[config.mk]
export PLATFORM = asap7
export DESIGN_NAME = i2c_mem_slave_param
export DESIGN_NICKNAME = d
export VERILOG_FILES = /design/src/rtl/i2c_mem_slave_param.sv
export SDC_FILE = /design/constraint.sdc
export NUM_CORES = 1
export LEC_CHECK = 0
export BUFFER_PORTS_ARGS = -buffer_cell BUFx2_ASAP7_75t_R
export CAP_MARGIN = 30
export CELL_PAD_IN_SITES_DETAIL_PLACEMENT = 0
export CELL_PAD_IN_SITES_GLOBAL_PLACEMENT = 1
export CORE_MARGIN = 1
export CORE_UTILIZATION = 30
export CORNER = TC
export CTS_CLUSTER_DIAMETER = 25
export CTS_CLUSTER_SIZE = 14
export DETAILED_ROUTE_END_ITERATION = 10
export GPL_ROUTABILITY_DRIVEN = 0
export PLACE_DENSITY = 0.6
export SETUP_SLACK_MARGIN = 15.0
export SYNTH_ARGS = -nofsm -noshare
export SYNTH_HDL_FRONTEND = slang
export SYNTH_SLANG_ARGS = --single-unit
[constraint.sdc]
# times in ps, capacitances in fF
create_clock -name clk -period 418 [get_ports clk]
set_input_delay 62.7 -clock clk [delete_from_list [all_inputs] [get_ports clk]]
set_output_delay 62.7 -clock clk [all_outputs]
set_load 2 [all_outputs]
[src/rtl/i2c_mem_slave_param.sv]
// -----------------------------------------------------------------------------
// i2c_mem_slave_param
//
// Parametrised I2C memory slave. The first byte after START is the device
// address plus R/W. Writes carry a register-pointer byte and then data bytes.
// Reads return bytes starting at the current pointer. The pointer
// auto-increments and wraps at MEM_DEPTH. A repeated START keeps the pointer,
// so the usual "write pointer, restart, read" sequence works.
// SCL/SDA are oversampled on clk, which must run at least 8x the SCL rate.
//
// Parameters:
//   SLAVE_ADDR  7-bit device address
//   MEM_DEPTH   number of 8-bit words (2..256)
//   PTR_W       pointer register width
//
// Ports:
//   clk       system clock
//   rst       asynchronous active-low reset
//   wp        write protect (only when I2C_MEM_WP_EN is defined)
//   scl       bus SCL level
//   sda_in    bus SDA level
//   sda_oe    1 = pull SDA low (open drain, never driven high)
//   busy      high from address match until STOP / NACK / mismatch
//   wr_pulse  one-clk strobe per data byte committed to memory
//   ptr       current memory pointer
//
// Optional feature macro: I2C_MEM_WP_EN
//   Defined:   adds input wp. While wp=1, data bytes are NACKed and are not
//              written, and the pointer still advances.
//   Undefined: no wp port, and all writes are accepted.
// -----------------------------------------------------------------------------
module i2c_mem_slave_param #(
  parameter logic [6:0] SLAVE_ADDR = 7'h1F,
  parameter int         MEM_DEPTH  = 16,
  parameter int         PTR_W      = 8
) (
  input  logic             clk,
  input  logic             rst,
`ifdef I2C_MEM_WP_EN
  input  logic             wp,
`endif
  input  logic             scl,
  input  logic             sda_in,
  output logic             sda_oe,
  output logic             busy,
  output logic             wr_pulse,
  output logic [PTR_W-1:0] ptr
);

  localparam int IDX_W = (MEM_DEPTH > 1) ? $clog2(MEM_DEPTH) : 1;

  typedef enum logic [3:0] {
    IDLE, ADDR, ADDR_ACK, PTR, PTR_ACK, WDATA, WDATA_ACK, RDATA, RDATA_ACK
  } state_t;

  // ---------------------------------------------------------------------------
  // Input synchronisers and edge/condition detection.
  // The synchronisers reset to 1 (idle bus), so leaving reset creates no
  // false edges.
  // ---------------------------------------------------------------------------
  logic [1:0] scl_sync_reg, sda_sync_reg;
  logic       scl_prev_reg, sda_prev_reg;

  always_ff @(posedge clk or negedge rst) begin
    if (!rst) begin
      scl_sync_reg <= 2'b11;
      sda_sync_reg <= 2'b11;
      scl_prev_reg <= 1'b1;
      sda_prev_reg <= 1'b1;
    end else begin
      scl_sync_reg <= {scl_sync_reg[0], scl};
      sda_sync_reg <= {sda_sync_reg[0], sda_in};
      scl_prev_reg <= scl_sync_reg[1];
      sda_prev_reg <= sda_sync_reg[1];
    end
  end

  logic scl_s, sda_s, scl_rise, scl_fall, start_det, stop_det;
  assign scl_s    = scl_sync_reg[1];
  assign sda_s    = sda_sync_reg[1];
  assign scl_rise =  scl_s & ~scl_prev_reg;
  assign scl_fall = ~scl_s &  scl_prev_reg;
  // SCL must be high on both samples, so an SDA change at the same time as
  // an SCL edge is never taken as START or STOP.
  assign start_det = scl_s & scl_prev_reg &  sda_prev_reg & ~sda_s;
  assign stop_det  = scl_s & scl_prev_reg & ~sda_prev_reg &  sda_s;

  // ---------------------------------------------------------------------------
  // Datapath helpers
  // ---------------------------------------------------------------------------
  state_t           state_reg;
  logic [2:0]       bit_cnt_reg;
  logic [6:0]       shift_reg;     // 7 bits: the 8th bit is the live SDA sample
  logic             phase_reg;     // 0: before the ACK-slot fall, 1: after it
  logic             rw_reg;
  logic             ack_val_reg;
  logic             sda_oe_reg;
  logic             busy_reg;
  logic             wr_pulse_reg;
  logic [PTR_W-1:0] ptr_reg;

  logic [7:0]       rx_byte;
  logic [7:0]       rd_byte;
  logic [IDX_W-1:0] ptr_idx;
  logic [PTR_W-1:0] ptr_inc;
  logic             ptr_in_range;
  logic             write_ok;
  logic             mem_we;
  logic [8*MEM_DEPTH-1:0] mem_flat;

  assign rx_byte      = {shift_reg, sda_s};
  assign ptr_idx      = ptr_reg[IDX_W-1:0];
  assign ptr_inc      = (ptr_reg == PTR_W'(MEM_DEPTH - 1)) ? '0 : ptr_reg + PTR_W'(1);
  assign ptr_in_range = ({1'b0, rx_byte} < 9'(MEM_DEPTH));
  assign rd_byte      = mem_flat[{ptr_idx, 3'b000} +: 8];

`ifdef I2C_MEM_WP_EN
  assign write_ok = ~wp;
`else
  assign write_ok = 1'b1;
`endif

  // Commit happens on the 8th rising SCL of a data byte. It is blocked when
  // START or STOP arrives in the same clk, because those take priority.
  assign mem_we = (state_reg == WDATA) && scl_rise && (bit_cnt_reg == 3'd7) &&
                  !start_det && !stop_det && write_ok;

  // ---------------------------------------------------------------------------
  // Memory: one register per word, because every word must clear on reset.
  // ---------------------------------------------------------------------------
  genvar gi;
  generate
    for (gi = 0; gi < MEM_DEPTH; gi++) begin : g_word
      logic [7:0] word_reg;
      always_ff @(posedge clk or negedge rst) begin
        if (!rst)
          word_reg <= 8'h00;
        else if (mem_we && (ptr_idx == IDX_W'(gi)))
          word_reg <= rx_byte;
      end
      assign mem_flat[gi*8 +: 8] = word_reg;
    end
  endgenerate

  // ---------------------------------------------------------------------------
  // Protocol FSM
  // ---------------------------------------------------------------------------
  always_ff @(posedge clk or negedge rst) begin
    if (!rst) begin
      state_reg    <= IDLE;
      bit_cnt_reg  <= '0;
      shift_reg    <= '0;
      phase_reg    <= 1'b0;
      rw_reg       <= 1'b0;
      ack_val_reg  <= 1'b0;
      sda_oe_reg   <= 1'b0;
      busy_reg     <= 1'b0;
      wr_pulse_reg <= 1'b0;
      ptr_reg      <= '0;
    end else begin
      wr_pulse_reg <= 1'b0;
      if (stop_det) begin
        // Any partial byte is dropped. The pointer is kept.
        state_reg   <= IDLE;
        sda_oe_reg  <= 1'b0;
        busy_reg    <= 1'b0;
        bit_cnt_reg <= '0;
        phase_reg   <= 1'b0;
      end else if (start_det) begin
        state_reg   <= ADDR;
        bit_cnt_reg <= '0;
        phase_reg   <= 1'b0;
      end else begin
        case (state_reg)
          IDLE: ;

          ADDR: begin
            if (scl_fall) sda_oe_reg <= 1'b0;
            if (scl_rise) begin
              shift_reg   <= rx_byte[6:0];
              bit_cnt_reg <= bit_cnt_reg + 3'd1;
              if (bit_cnt_reg == 3'd7) begin
                if (rx_byte[7:1] == SLAVE_ADDR) begin
                  state_reg <= ADDR_ACK;
                  rw_reg    <= rx_byte[0];
                  busy_reg  <= 1'b1;
                  phase_reg <= 1'b0;
                end else begin
                  state_reg <= IDLE;
                  busy_reg  <= 1'b0;
                end
              end
            end
          end

          ADDR_ACK: if (scl_fall) begin
            if (!phase_reg) begin
              sda_oe_reg <= 1'b1;
              phase_reg  <= 1'b1;
            end else begin
              phase_reg   <= 1'b0;
              bit_cnt_reg <= '0;
              if (rw_reg) begin
                // Load the first read byte and drive its MSB on this fall.
                state_reg  <= RDATA;
                shift_reg  <= rd_byte[6:0];
                sda_oe_reg <= ~rd_byte[7];
              end else begin
                state_reg  <= PTR;
                sda_oe_reg <= 1'b0;
              end
            end
          end

          PTR: if (scl_rise) begin
            shift_reg   <= rx_byte[6:0];
            bit_cnt_reg <= bit_cnt_reg + 3'd1;
            if (bit_cnt_reg == 3'd7) begin
              if (ptr_in_range) begin
                ptr_reg     <= PTR_W'(rx_byte);
                ack_val_reg <= 1'b1;
                phase_reg   <= 1'b0;
                state_reg   <= PTR_ACK;
              end else begin
                state_reg <= IDLE;      // SDA stays released, which is a NACK
                busy_reg  <= 1'b0;
              end
            end
          end

          PTR_ACK, WDATA_ACK: if (scl_fall) begin
            if (!phase_reg) begin
              sda_oe_reg <= ack_val_reg;
              phase_reg  <= 1'b1;
            end else begin
              sda_oe_reg  <= 1'b0;
              phase_reg   <= 1'b0;
              bit_cnt_reg <= '0;
              state_reg   <= WDATA;
            end
          end

          WDATA: if (scl_rise) begin
            shift_reg   <= rx_byte[6:0];
            bit_cnt_reg <= bit_cnt_reg + 3'd1;
            if (bit_cnt_reg == 3'd7) begin
              wr_pulse_reg <= write_ok;
              ptr_reg      <= ptr_inc;
              ack_val_reg  <= write_ok;
              phase_reg    <= 1'b0;
              state_reg    <= WDATA_ACK;
            end
          end

          RDATA: begin
            if (scl_rise) begin
              bit_cnt_reg <= bit_cnt_reg + 3'd1;
              if (bit_cnt_reg == 3'd7) begin
                ptr_reg   <= ptr_inc;
                phase_reg <= 1'b0;
                state_reg <= RDATA_ACK;
              end
            end else if (scl_fall) begin
              sda_oe_reg <= ~shift_reg[6];
              shift_reg  <= {shift_reg[5:0], 1'b0};
            end
          end

          RDATA_ACK: begin
            if (scl_fall) begin
              if (!phase_reg) begin
                sda_oe_reg <= 1'b0;     // let the master drive the ACK slot
                phase_reg  <= 1'b1;
              end else begin
                // The master ACKed, so serve the byte at the advanced pointer.
                phase_reg   <= 1'b0;
                bit_cnt_reg <= '0;
                shift_reg   <= rd_byte[6:0];
                sda_oe_reg  <= ~rd_byte[7];
                state_reg   <= RDATA;
              end
            end else if (scl_rise && sda_s) begin
              state_reg <= IDLE;        // master NACK ends the read
              busy_reg  <= 1'b0;
              phase_reg <= 1'b0;
            end
          end

          default: state_reg <= IDLE;
        endcase
      end
    end
  end

  assign sda_oe   = sda_oe_reg;
  assign busy     = busy_reg;
  assign wr_pulse = wr_pulse_reg;
  assign ptr      = ptr_reg;

endmodule

==> impl_metrics.json, run 1 <==
{
  "grt_max_degree": 141,
  "multi_input_area_um2": 63.4,
  "coreArea_um2": 448,
  "finalHoldViolCount": 0,
  "drc": 0,
  "arrival_ps": 427,
  "synth_area_um2": 136,
  "die_height_um": 23.3,
  "vias_per_cell": 7.49,
  "cpPeakStageDelay_ps": 78,
  "portBuffers": 14,
  "largest_reg_flops": 128,
  "fill_cells": 2174,
  "synthCells": 967,
  "synthDistinctLibCells": 46,
  "clk_latency_ps": 82,
  "drtIter0Drc": 254,
  "start_util_pct": 30.4,
  "critical_path.cell_chain": "BUFx3 -> NAND3x1 -> NOR2x1 -> AND2x2 -> OR4x1 -> AOI21x1 -> AO22x2",
  "antenna_cells": 0,
  "r2r_slack_ps": 50,
  "grt_util_all_layers_pct": 7.64,
  "vias": 9643,
  "synth_top_area_share_pct": 45.0,
  "worstPathRequired_ps": 477,
  "rsz0062_at_grt": "no",
  "irDropWorstVdd_uv": 5670,
  "cpLargestDelayFamily": "simple AND/OR/NAND/NOR gates",
  "ys_seq_elements": 162,
  "setup_viol": 0,
  "synthArstFlopShare_pct": 100,
  "max_slew_margin_pct": 34.6,
  "seq_area_um2": 61.4,
  "ioPinCount": 15,
  "startpoint_type": "flip-flop",
  "dieArea_um2": 544,
  "grt_pass1_wl_mm": 5.05,
  "wl_mm": 3.38,
  "crit_path_top_delay_cell": "OR4x1",
  "synth_ff_type": "DFFASRHQNx1",
  "grt_pass1_vias": 8327,
  "hold_class": "input pin to asynchronous set/reset pin",
  "htreeDepth": 4,
  "fmaxAchievable_mhz": 2720,
  "layout-drive-gt1-share_pct": 31.5,
  "layout.nets": 1122,
  "p_leak_nw": 125,
  "power_w": 0.00128,
  "endpoint_kind": "flip-flop",
  "tightest_slew_ps": 209,
  "path_class": "flip-flop to flip-flop",
  "clk_pin_slew_ps": 14,
  "syn_avg_cell_area_um2": 0.141,
  "synth_top_cell_by_area": "DFFASRHQNx1",
  "first_pass_iters": 4,
  "overflow": 0,
  "cts.sinks": 162,
  "powerDensity_nw_per_um2": 8300,
  "synthTopCellsByArea": "DFFASRHQNx1 (45%), NAND2x1 (12%), OA21x2 (10%)",
  "cts_inserted_buffers": 17,
  "cts_tree": "built",
  "tns_ps": 0,
  "status": "finished, final reports clean",
  "hpwl_mm": 2.19,
  "cts_root_buffer": "BUFx8",
  "syn2layout_area_growth_pct": 12.9,
  "fin_crit_sh_pct": 88.0,
  "period_minus_slack_ps": 368,
  "clock_path_buffers": 2,
  "die_w_um": 23.3,
  "worstPathMaxFanout": 14,
  "drtAntennaViolNets": 0,
  "timing.max_cap.violations": 0,
  "ys_seq_area_share_pct": 45.0,
  "skew_ps": 7.33,
  "path_buf_inv": 1,
  "yosysWarnings": 1,
  "finalMaxSlewViolations": 0,
  "wl_per_cell_um": 2.63,
  "core.rowCount": 78
}
==> stage by stage <==
stage / utilization (%) / instance area, um2 / worst slack (ps) / hold slack (ps) / cells
6_report: 34.4 / 154 / 50.1 / 2.49 / 1287
4_1_cts: 34.3 / 154 / 56.7 / 0.639 / 1286
3_3_place_gp: 32.4 / 145 / 62.4 / 49.0 / 1249
5_1_grt: 34.4 / 154 / 38.1 / 0.348 / 1287
3_5_place_dp: 32.4 / 145 / 61.1 / 48.2 / 1249
2_1_floorplan: - / 143 / 104 / 36.0 / 1128
==> cells by family after synthesis <==
family	count (synthesis)	share of synthesized area [%]
AO/OA/AOI/OAI	326	26.1
XOR/XNOR	4	0.481
buffers and inverters	179	8.45
flip-flops	162	45.0
other	1	0.0321
AND/OR/NAND/NOR	295	19.9
==> final timing paths <==
check                                      from                     to  cells after the start
worst min-delay path                        rst         bit_cnt_reg[0]                      2
min in group clk                         sda_in        sda_sync_reg[0]                      3
worst max-delay path               state_reg[0]           shift_reg[4]                      7
worst min register to register  scl_sync_reg[0]        scl_sync_reg[1]                      1
worst max register to register     state_reg[0]           shift_reg[4]                      7
max in group asynchronous                   rst  g_word[3].word_reg[4]                      4
==> area by class of cell <==
type                            count  area share [%]
Tap cell                          156            2.95
Multi-Input combinational cell    625            41.2
Inverter                           99            2.89
Clock inverter                     13            1.60
Timing Repair Buffer               51            3.28
Tie cell                          162            4.60
Sequential cell                   162            39.9
Clock buffer                       19            3.61
==> per-layer routing <==
metal	routed length (um)	share of wire, %	GRT usage (%)
M5	34	1.0	1.19
M3	1700	50	15.2
M2	1460	43	19.1
M6	0	0	0
M4	197	5.8	1.78
M7	0	0	0
==> Yosys cell counts, types with 11 or more instances <==
cell type	number
NAND2x1	181
DFFASRHQNx1	162
OA21x2	133
INVx1	95
OA211x2	71
AO21x1	56
BUFx2	41
AND3x1	24
AOI21x1	23
BUFx3	22
AND2x2	19
OR3x1	15
OA33x2	13
BUFx4f	11
NAND2x2	11
==> repair_timing <==
item	CTS	global route
hold buffers	5	0
setup buffers	0	0
endpoints found under the hold margin	24	0
gates resized for setup	0	0
==> cell usage in the layout (no fill, tap or decap), drive strengths merged <==
cell	n
NAND2	192
DFFASRHQN	162
TIEHI	162
OA21	133
INV	107
OA211	71
BUF	70
AO21	56
AND3	24
AOI21	23
AND2	19
OR3	16
OA33	13
AND4	11
NOR2	10
OR4	10
AO22	7
OAI21	6
AOI22	5
OR2	5
CKINVDC	5
AO33	4
OR5	4
XNOR2	3
OA22	2
AND5	2
AO32	2
OA31	1
AO221	1
XOR2	1
AOI211	1
NAND3	1
AOI221	1
NOR3	1
==> where the power goes <==
part	switching (W)	total, W	internal, W
clock	0.000229	0.000530	0.000301
sequential	0.0000236	0.000323	0.000299
combinational	0.000267	0.000425	0.000158
No activity file was read; power rests on OpenSTA's default activity.
==> inputs of run 2 (changes only) <==
PLACE_DENSITY = 0.54   (was 0.6)
SETUP_SLACK_MARGIN = 30.0   (was 15.0)
==> run 2 against run 1 <==
Against the previous run:
- the run now ends with max-slew violations unresolved
- first-iteration DRC count is 14% higher
- global-route usage increased by 0.38 points
- hold slack better by 12 ps
- power increased by 2.9%
==> impl_metrics.json, run 2 (synthesis results as in run 1) <==
{
  "die_w_um": 23.3,
  "critical_path.cell_chain": "BUFx10 -> INVx1 -> AND3x1 -> BUFx3 -> NAND2x1 -> OA21x2",
  "hpwl_mm": 2.31,
  "placed_cells": 1251,
  "setup_viol": 0,
  "p_leak_nw": 126,
  "start_util_pct": 30.4,
  "status": "complete, but fails checks",
  "antenna_cells": 0,
  "dieArea_um2": 544,
  "cts.sinks": 162,
  "fmaxAchievable_mhz": 2710,
  "cts_setup_buffers": 0,
  "drtAntennaViolNets": 0,
  "startpoint_type": "flip-flop",
  "hold_class": "input pin to flip-flop",
  "cts_root_buffer": "BUFx8",
  "period_minus_slack_ps": 369,
  "grt_util_all_layers_pct": 8.02,
  "final_common_cell": "NAND2x1",
  "worstPathRequired_ps": 477,
  "layout-drive-gt1-share_pct": 31.8,
  "grt_pass1_wl_mm": 5.23,
  "tightest_slew_ps": 330,
  "wl_mm": 3.54,
  "post-route-util_pct": 34.2,
  "portBuffers": 14,
  "overflow": 0,
  "htreeDepth": 4,
  "ioPinCount": 15,
  "power_w": 0.00131,
  "coreArea_um2": 448,
  "worstPathMaxFanout": 67,
  "finalMaxSlewViolations": 18,
  "crit_path_top_delay_cell": "DFFASRHQNx1",
  "timing.max_cap.violations": 0,
  "syn2layout_area_growth_pct": 12.4,
  "drtIter0Drc": 289,
  "drc": 0,
  "fin_crit_sh_pct": 88.3,
  "clk_pin_slew_ps": 14,
  "core.rowCount": 78,
  "violations": "max-slew violations",
  "r2r_slack_ps": 49,
  "grt_max_degree": 135,
  "wl_per_cell_um": 2.74,
  "cpPeakStageDelay_ps": 71,
  "cts_inserted_buffers": 17,
  "rsz0062_at_grt": "no",
  "vias_per_cell": 7.46,
  "powerDensity_nw_per_um2": 8570,
  "final_cell_mix": "NAND2x1 (181), DFFASRHQNx1 (162), TIEHIx1 (162)",
  "die_height_um": 23.3,
  "finalHoldViolCount": 0,
  "arrival_ps": 429,
  "clock_path_buffers": 2,
  "largest_reg_flops": 128,
  "clk_latency_ps": 84,
  "path_class": "flip-flop to flip-flop",
  "layout.nets": 1125,
  "tns_ps": 0,
  "cts_tree": "built",
  "endpoint_kind": "flip-flop",
  "irDropWorstVdd_uv": 4680,
  "first_pass_iters": 4,
  "max_slew_margin_pct": -3.22,
  "grt_pass1_vias": 8275,
  "vias": 9625,
  "final_cell_count_no_fill": 1290,
  "skew_ps": 8.99
}
==> run 2: cell type report <==
type	count	area, um2
repair buffers	54	4.87
clock inverters	4	0.350
tie cells	162	7.09
clock buffers	28	7.20
flip-flops and latches	162	61.4
fillers	2176	295
multi-input cells	625	63.4
inverters	99	4.45
well taps	156	4.55
==> run 2: metrics by stage <==
step	hold slack, ps	setup slack [ps]	cell area, um2
3_5_place_dp	48.1	45.4	145
4_1_cts	15.2	31.0	153
5_1_grt	9.81	32.4	153
2_1_floorplan	36.0	104	143
3_3_place_gp	47.4	46.2	145
6_report	14.5	48.7	153
==> run 2: worst paths after layout <==
kind | cells past startpoint | endpoint | start
worst min-delay path | 3 | scl_sync_reg[0] | scl
max in group asynchronous | 4 | g_word[2].word_reg[1] | rst
worst min register to register | 1 | scl_sync_reg[1] | scl_sync_reg[0]
min in group asynchronous | 3 | bit_cnt_reg[1] | rst
worst max-delay path | 6 | g_word[14].word_reg[4] | ptr[1]
worst max register to register | 6 | g_word[14].word_reg[4] | ptr[1]
==> run 2: routing by layer <==
metal	vias to the layer above	routed length (um)	global-route usage (%)
M4	34	212	1.95
M3	406	1690	15.4
M7	-	0	0
M5	0	33	1.22
M6	0	0	0
M1	3450	-	-
M2	5735	1600	20.8
==> run 2: repair_timing <==
action,4_1_cts,5_1_grt
hold endpoints to repair,30,0
hold buffers,7,0
resized for setup,0,2
setup endpoints to repair,0,15
==> run 2: where the power goes <==
| part | switching (W) | internal [W] |
|---|---|---|
| Sequential | 0.0000241 | 0.000300 |
| Clock | 0.000201 | 0.000363 |
| Combinational | 0.000269 | 0.000157 |
| Total | 0.000494 | 0.000820 |
==> run 2: worst max-delay path: cells and delay by family, from the launching register on <==
family,cells,cell delay [ps]
AO/OA/AOI/OAI,1,35
buffers and inverters,3,122
flip-flops,1,71
AND/OR/NAND/NOR,2,86
==> inputs of run 3 (changes only) <==
CORE_ASPECT_RATIO = 0.6   (was default)
==> run 3 against run 2 <==
Against the previous run:
- the run now ends clean
- clock power down 3%
- via count increased by 4.3%
- maximum frequency is 0.90% lower
- highest routed layer is now M6
- largest power group unchanged
- critical path type unchanged
- sequential cell count is the same
- first-iteration DRC count decreased by 13%
- register-to-register slack worse by 3 ps
- die area rose by 0.51%
- critical path depth stayed put
- global-route usage up 0.38 points
- largest cell class unchanged
==> impl_metrics.json, run 3 (synthesis results as in run 1) <==
{
  "r2r_slack_ps": 45,
  "p_leak_nw": 127,
  "worstPathMaxFanout": 16,
  "portBuffers": 14,
  "worstPathRequired_ps": 478,
  "wl_per_cell_um": 2.94,
  "reg2reg_to": "g_word[9].word_reg[6]",
  "final_cell_mix": "NAND2x1 (179), DFFASRHQNx1 (162), TIEHIx1 (162)",
  "die_w_um": 29.5,
  "fmaxAchievable_mhz": 2680,
  "tns_ps": 0,
  "die_height_um": 18.5,
  "fill_cells": 2134,
  "seq_area_um2": 61.4,
  "cpPeakStageDelay_ps": 85,
  "grt_util_all_layers_pct": 8.40,
  "clk_latency_ps": 83,
  "finalMaxSlewViolations": 0,
  "cts_inserted_buffers": 17,
  "crit_cells": 6,
  "drc": 0,
  "layout-drive-gt1-share_pct": 32.3,
  "skew_ps": 8.84,
  "rr_worst_depth": 6,
  "overflow": 0,
  "largest_reg_flops": 128,
  "fin_crit_sh_pct": 89.1,
  "vias": 10035,
  "drtAntennaViolNets": 0,
  "grt_max_degree": 79,
  "crit_path_top_delay_cell": "DFFASRHQNx1",
  "startpoint_type": "flip-flop",
  "cts_tree": "built",
  "hpwl_mm": 2.57,
  "path_buf_inv": 1,
  "cts_root_buffer": "BUFx8",
  "post-route-util_pct": 34.6,
  "cts.sinks": 162,
  "final_cell_count_no_fill": 1292,
  "coreArea_um2": 445,
  "final_common_cell": "NAND2x1",
  "tightest_slew_ps": 169,
  "cts_setup_buffers": 0,
  "htreeDepth": 4,
  "critical_path.cell_chain": "INVx3 -> AND4x1 -> AND4x1 -> NAND2x2 -> NAND2x1 -> OA21x2",
  "grt_pass1_wl_mm": 5.44,
  "core.rowCount": 60,
  "clk_pin_slew_ps": 15,
  "timing.max_cap.violations": 0,
  "setup_viol": 0,
  "reg2reg_from": "state_reg[2]",
  "syn2layout_area_growth_pct": 12.9,
  "antenna_cells": 0,
  "cp-endpoint": "g_word[9].word_reg[6]",
  "arrival_ps": 432,
  "vias_per_cell": 7.77,
  "rsz0062_at_grt": "no",
  "placed_cells": 1253,
  "period_minus_slack_ps": 373,
  "layout.nets": 1132,
  "path_class": "flip-flop to flip-flop",
  "drtIter0Drc": 251,
  "ioPinCount": 15,
  "start_util_pct": 30.6,
  "crit_start": "state_reg[2]",
  "finalHoldViolCount": 0,
  "clock_path_buffers": 2,
  "endpoint_kind": "flip-flop",
  "crit_top_cell": "AND4x1",
  "hold_class": "input pin to flip-flop",
  "max_slew_margin_pct": 47.3,
  "irDropWorstVdd_uv": 4250,
  "status": "finished, final reports clean",
  "first_pass_iters": 4,
  "grt_pass1_vias": 8093,
  "powerDensity_nw_per_um2": 8530,
  "dieArea_um2": 547,
  "wl_mm": 3.80,
  "multi_input_area_um2": 63.5,
  "cpLargestDelayFamily": "simple AND/OR/NAND/NOR gates"
}
run 3: what timing repair did:
item,4_1_cts,5_1_grt
setup endpoints to repair,0,9
hold buffers,5,1
hold endpoints to repair,5,2
gates resized for setup,0,3
run 3: worst min-delay path by stage:
stage	from	end	cells past startpoint
4_1_cts	rst	bit_cnt_reg[0]	2
6_report	sda_in	sda_sync_reg[0]	3
2_1_floorplan	rst	scl_prev_reg	0
3_5_place_dp	scl_sync_reg[0]	scl_sync_reg[1]	1
5_1_grt	scl	scl_sync_reg[0]	3
3_3_place_gp	scl_sync_reg[0]	scl_sync_reg[1]	1
run 3: routing by layer:
metal / wire, um / GRT usage (%) / vias up
M1: - / - / 3464
M2: 1920 / 25.2 / 5936
M3: 1450 / 12.4 / 593
M4: 386 / 2.92 / 40
M5: 36 / 1.37 / 2
M6: 1 / 0 / 0
M7: 0 / 0 / -
run 3: area by class of cell:
cell class / instances / share of cell area (%)
Inverter: 99 / 2.89
Timing Repair Buffer: 61 / 3.76
Multi-Input combinational cell: 625 / 41.3
Tie cell: 162 / 4.60
Clock buffer: 23 / 4.17
Tap cell: 151 / 2.86
Sequential cell: 162 / 39.9
Clock inverter: 9 / 0.540
run 3: power breakdown:
| part | total, W | leakage, nW | switching [W] | internal [W] |
|---|---|---|---|---|
| Combinational | 0.000438 | 92.6 | 0.000276 | 0.000162 |
| Sequential | 0.000326 | 23.3 | 0.0000262 | 0.000299 |
| Clock | 0.000549 | 11.0 | 0.000216 | 0.000333 |
run 3: through the flow:
| step | hold WS, ps | total power [W] | instance area [um2] | worst slack, ps |
|---|---|---|---|---|
| after floorplan | 36.0 | 0.000693 | 143 | 104 |
| after global placement | 46.7 | 0.000769 | 146 | 49.4 |
| after detailed placement | 47.4 | 0.000764 | 146 | 50.2 |
| after CTS | 7.86 | 0.00132 | 153 | 42.5 |
| after global routing | 11.6 | 0.00136 | 154 | 35.9 |
| final | 16.9 | 0.00131 | 154 | 45.4 |
run 3: tightest hold or removal path, cell delays in order:
cell	delay (ps)
BUFx2	15
BUFx2	17
BUFx2	17
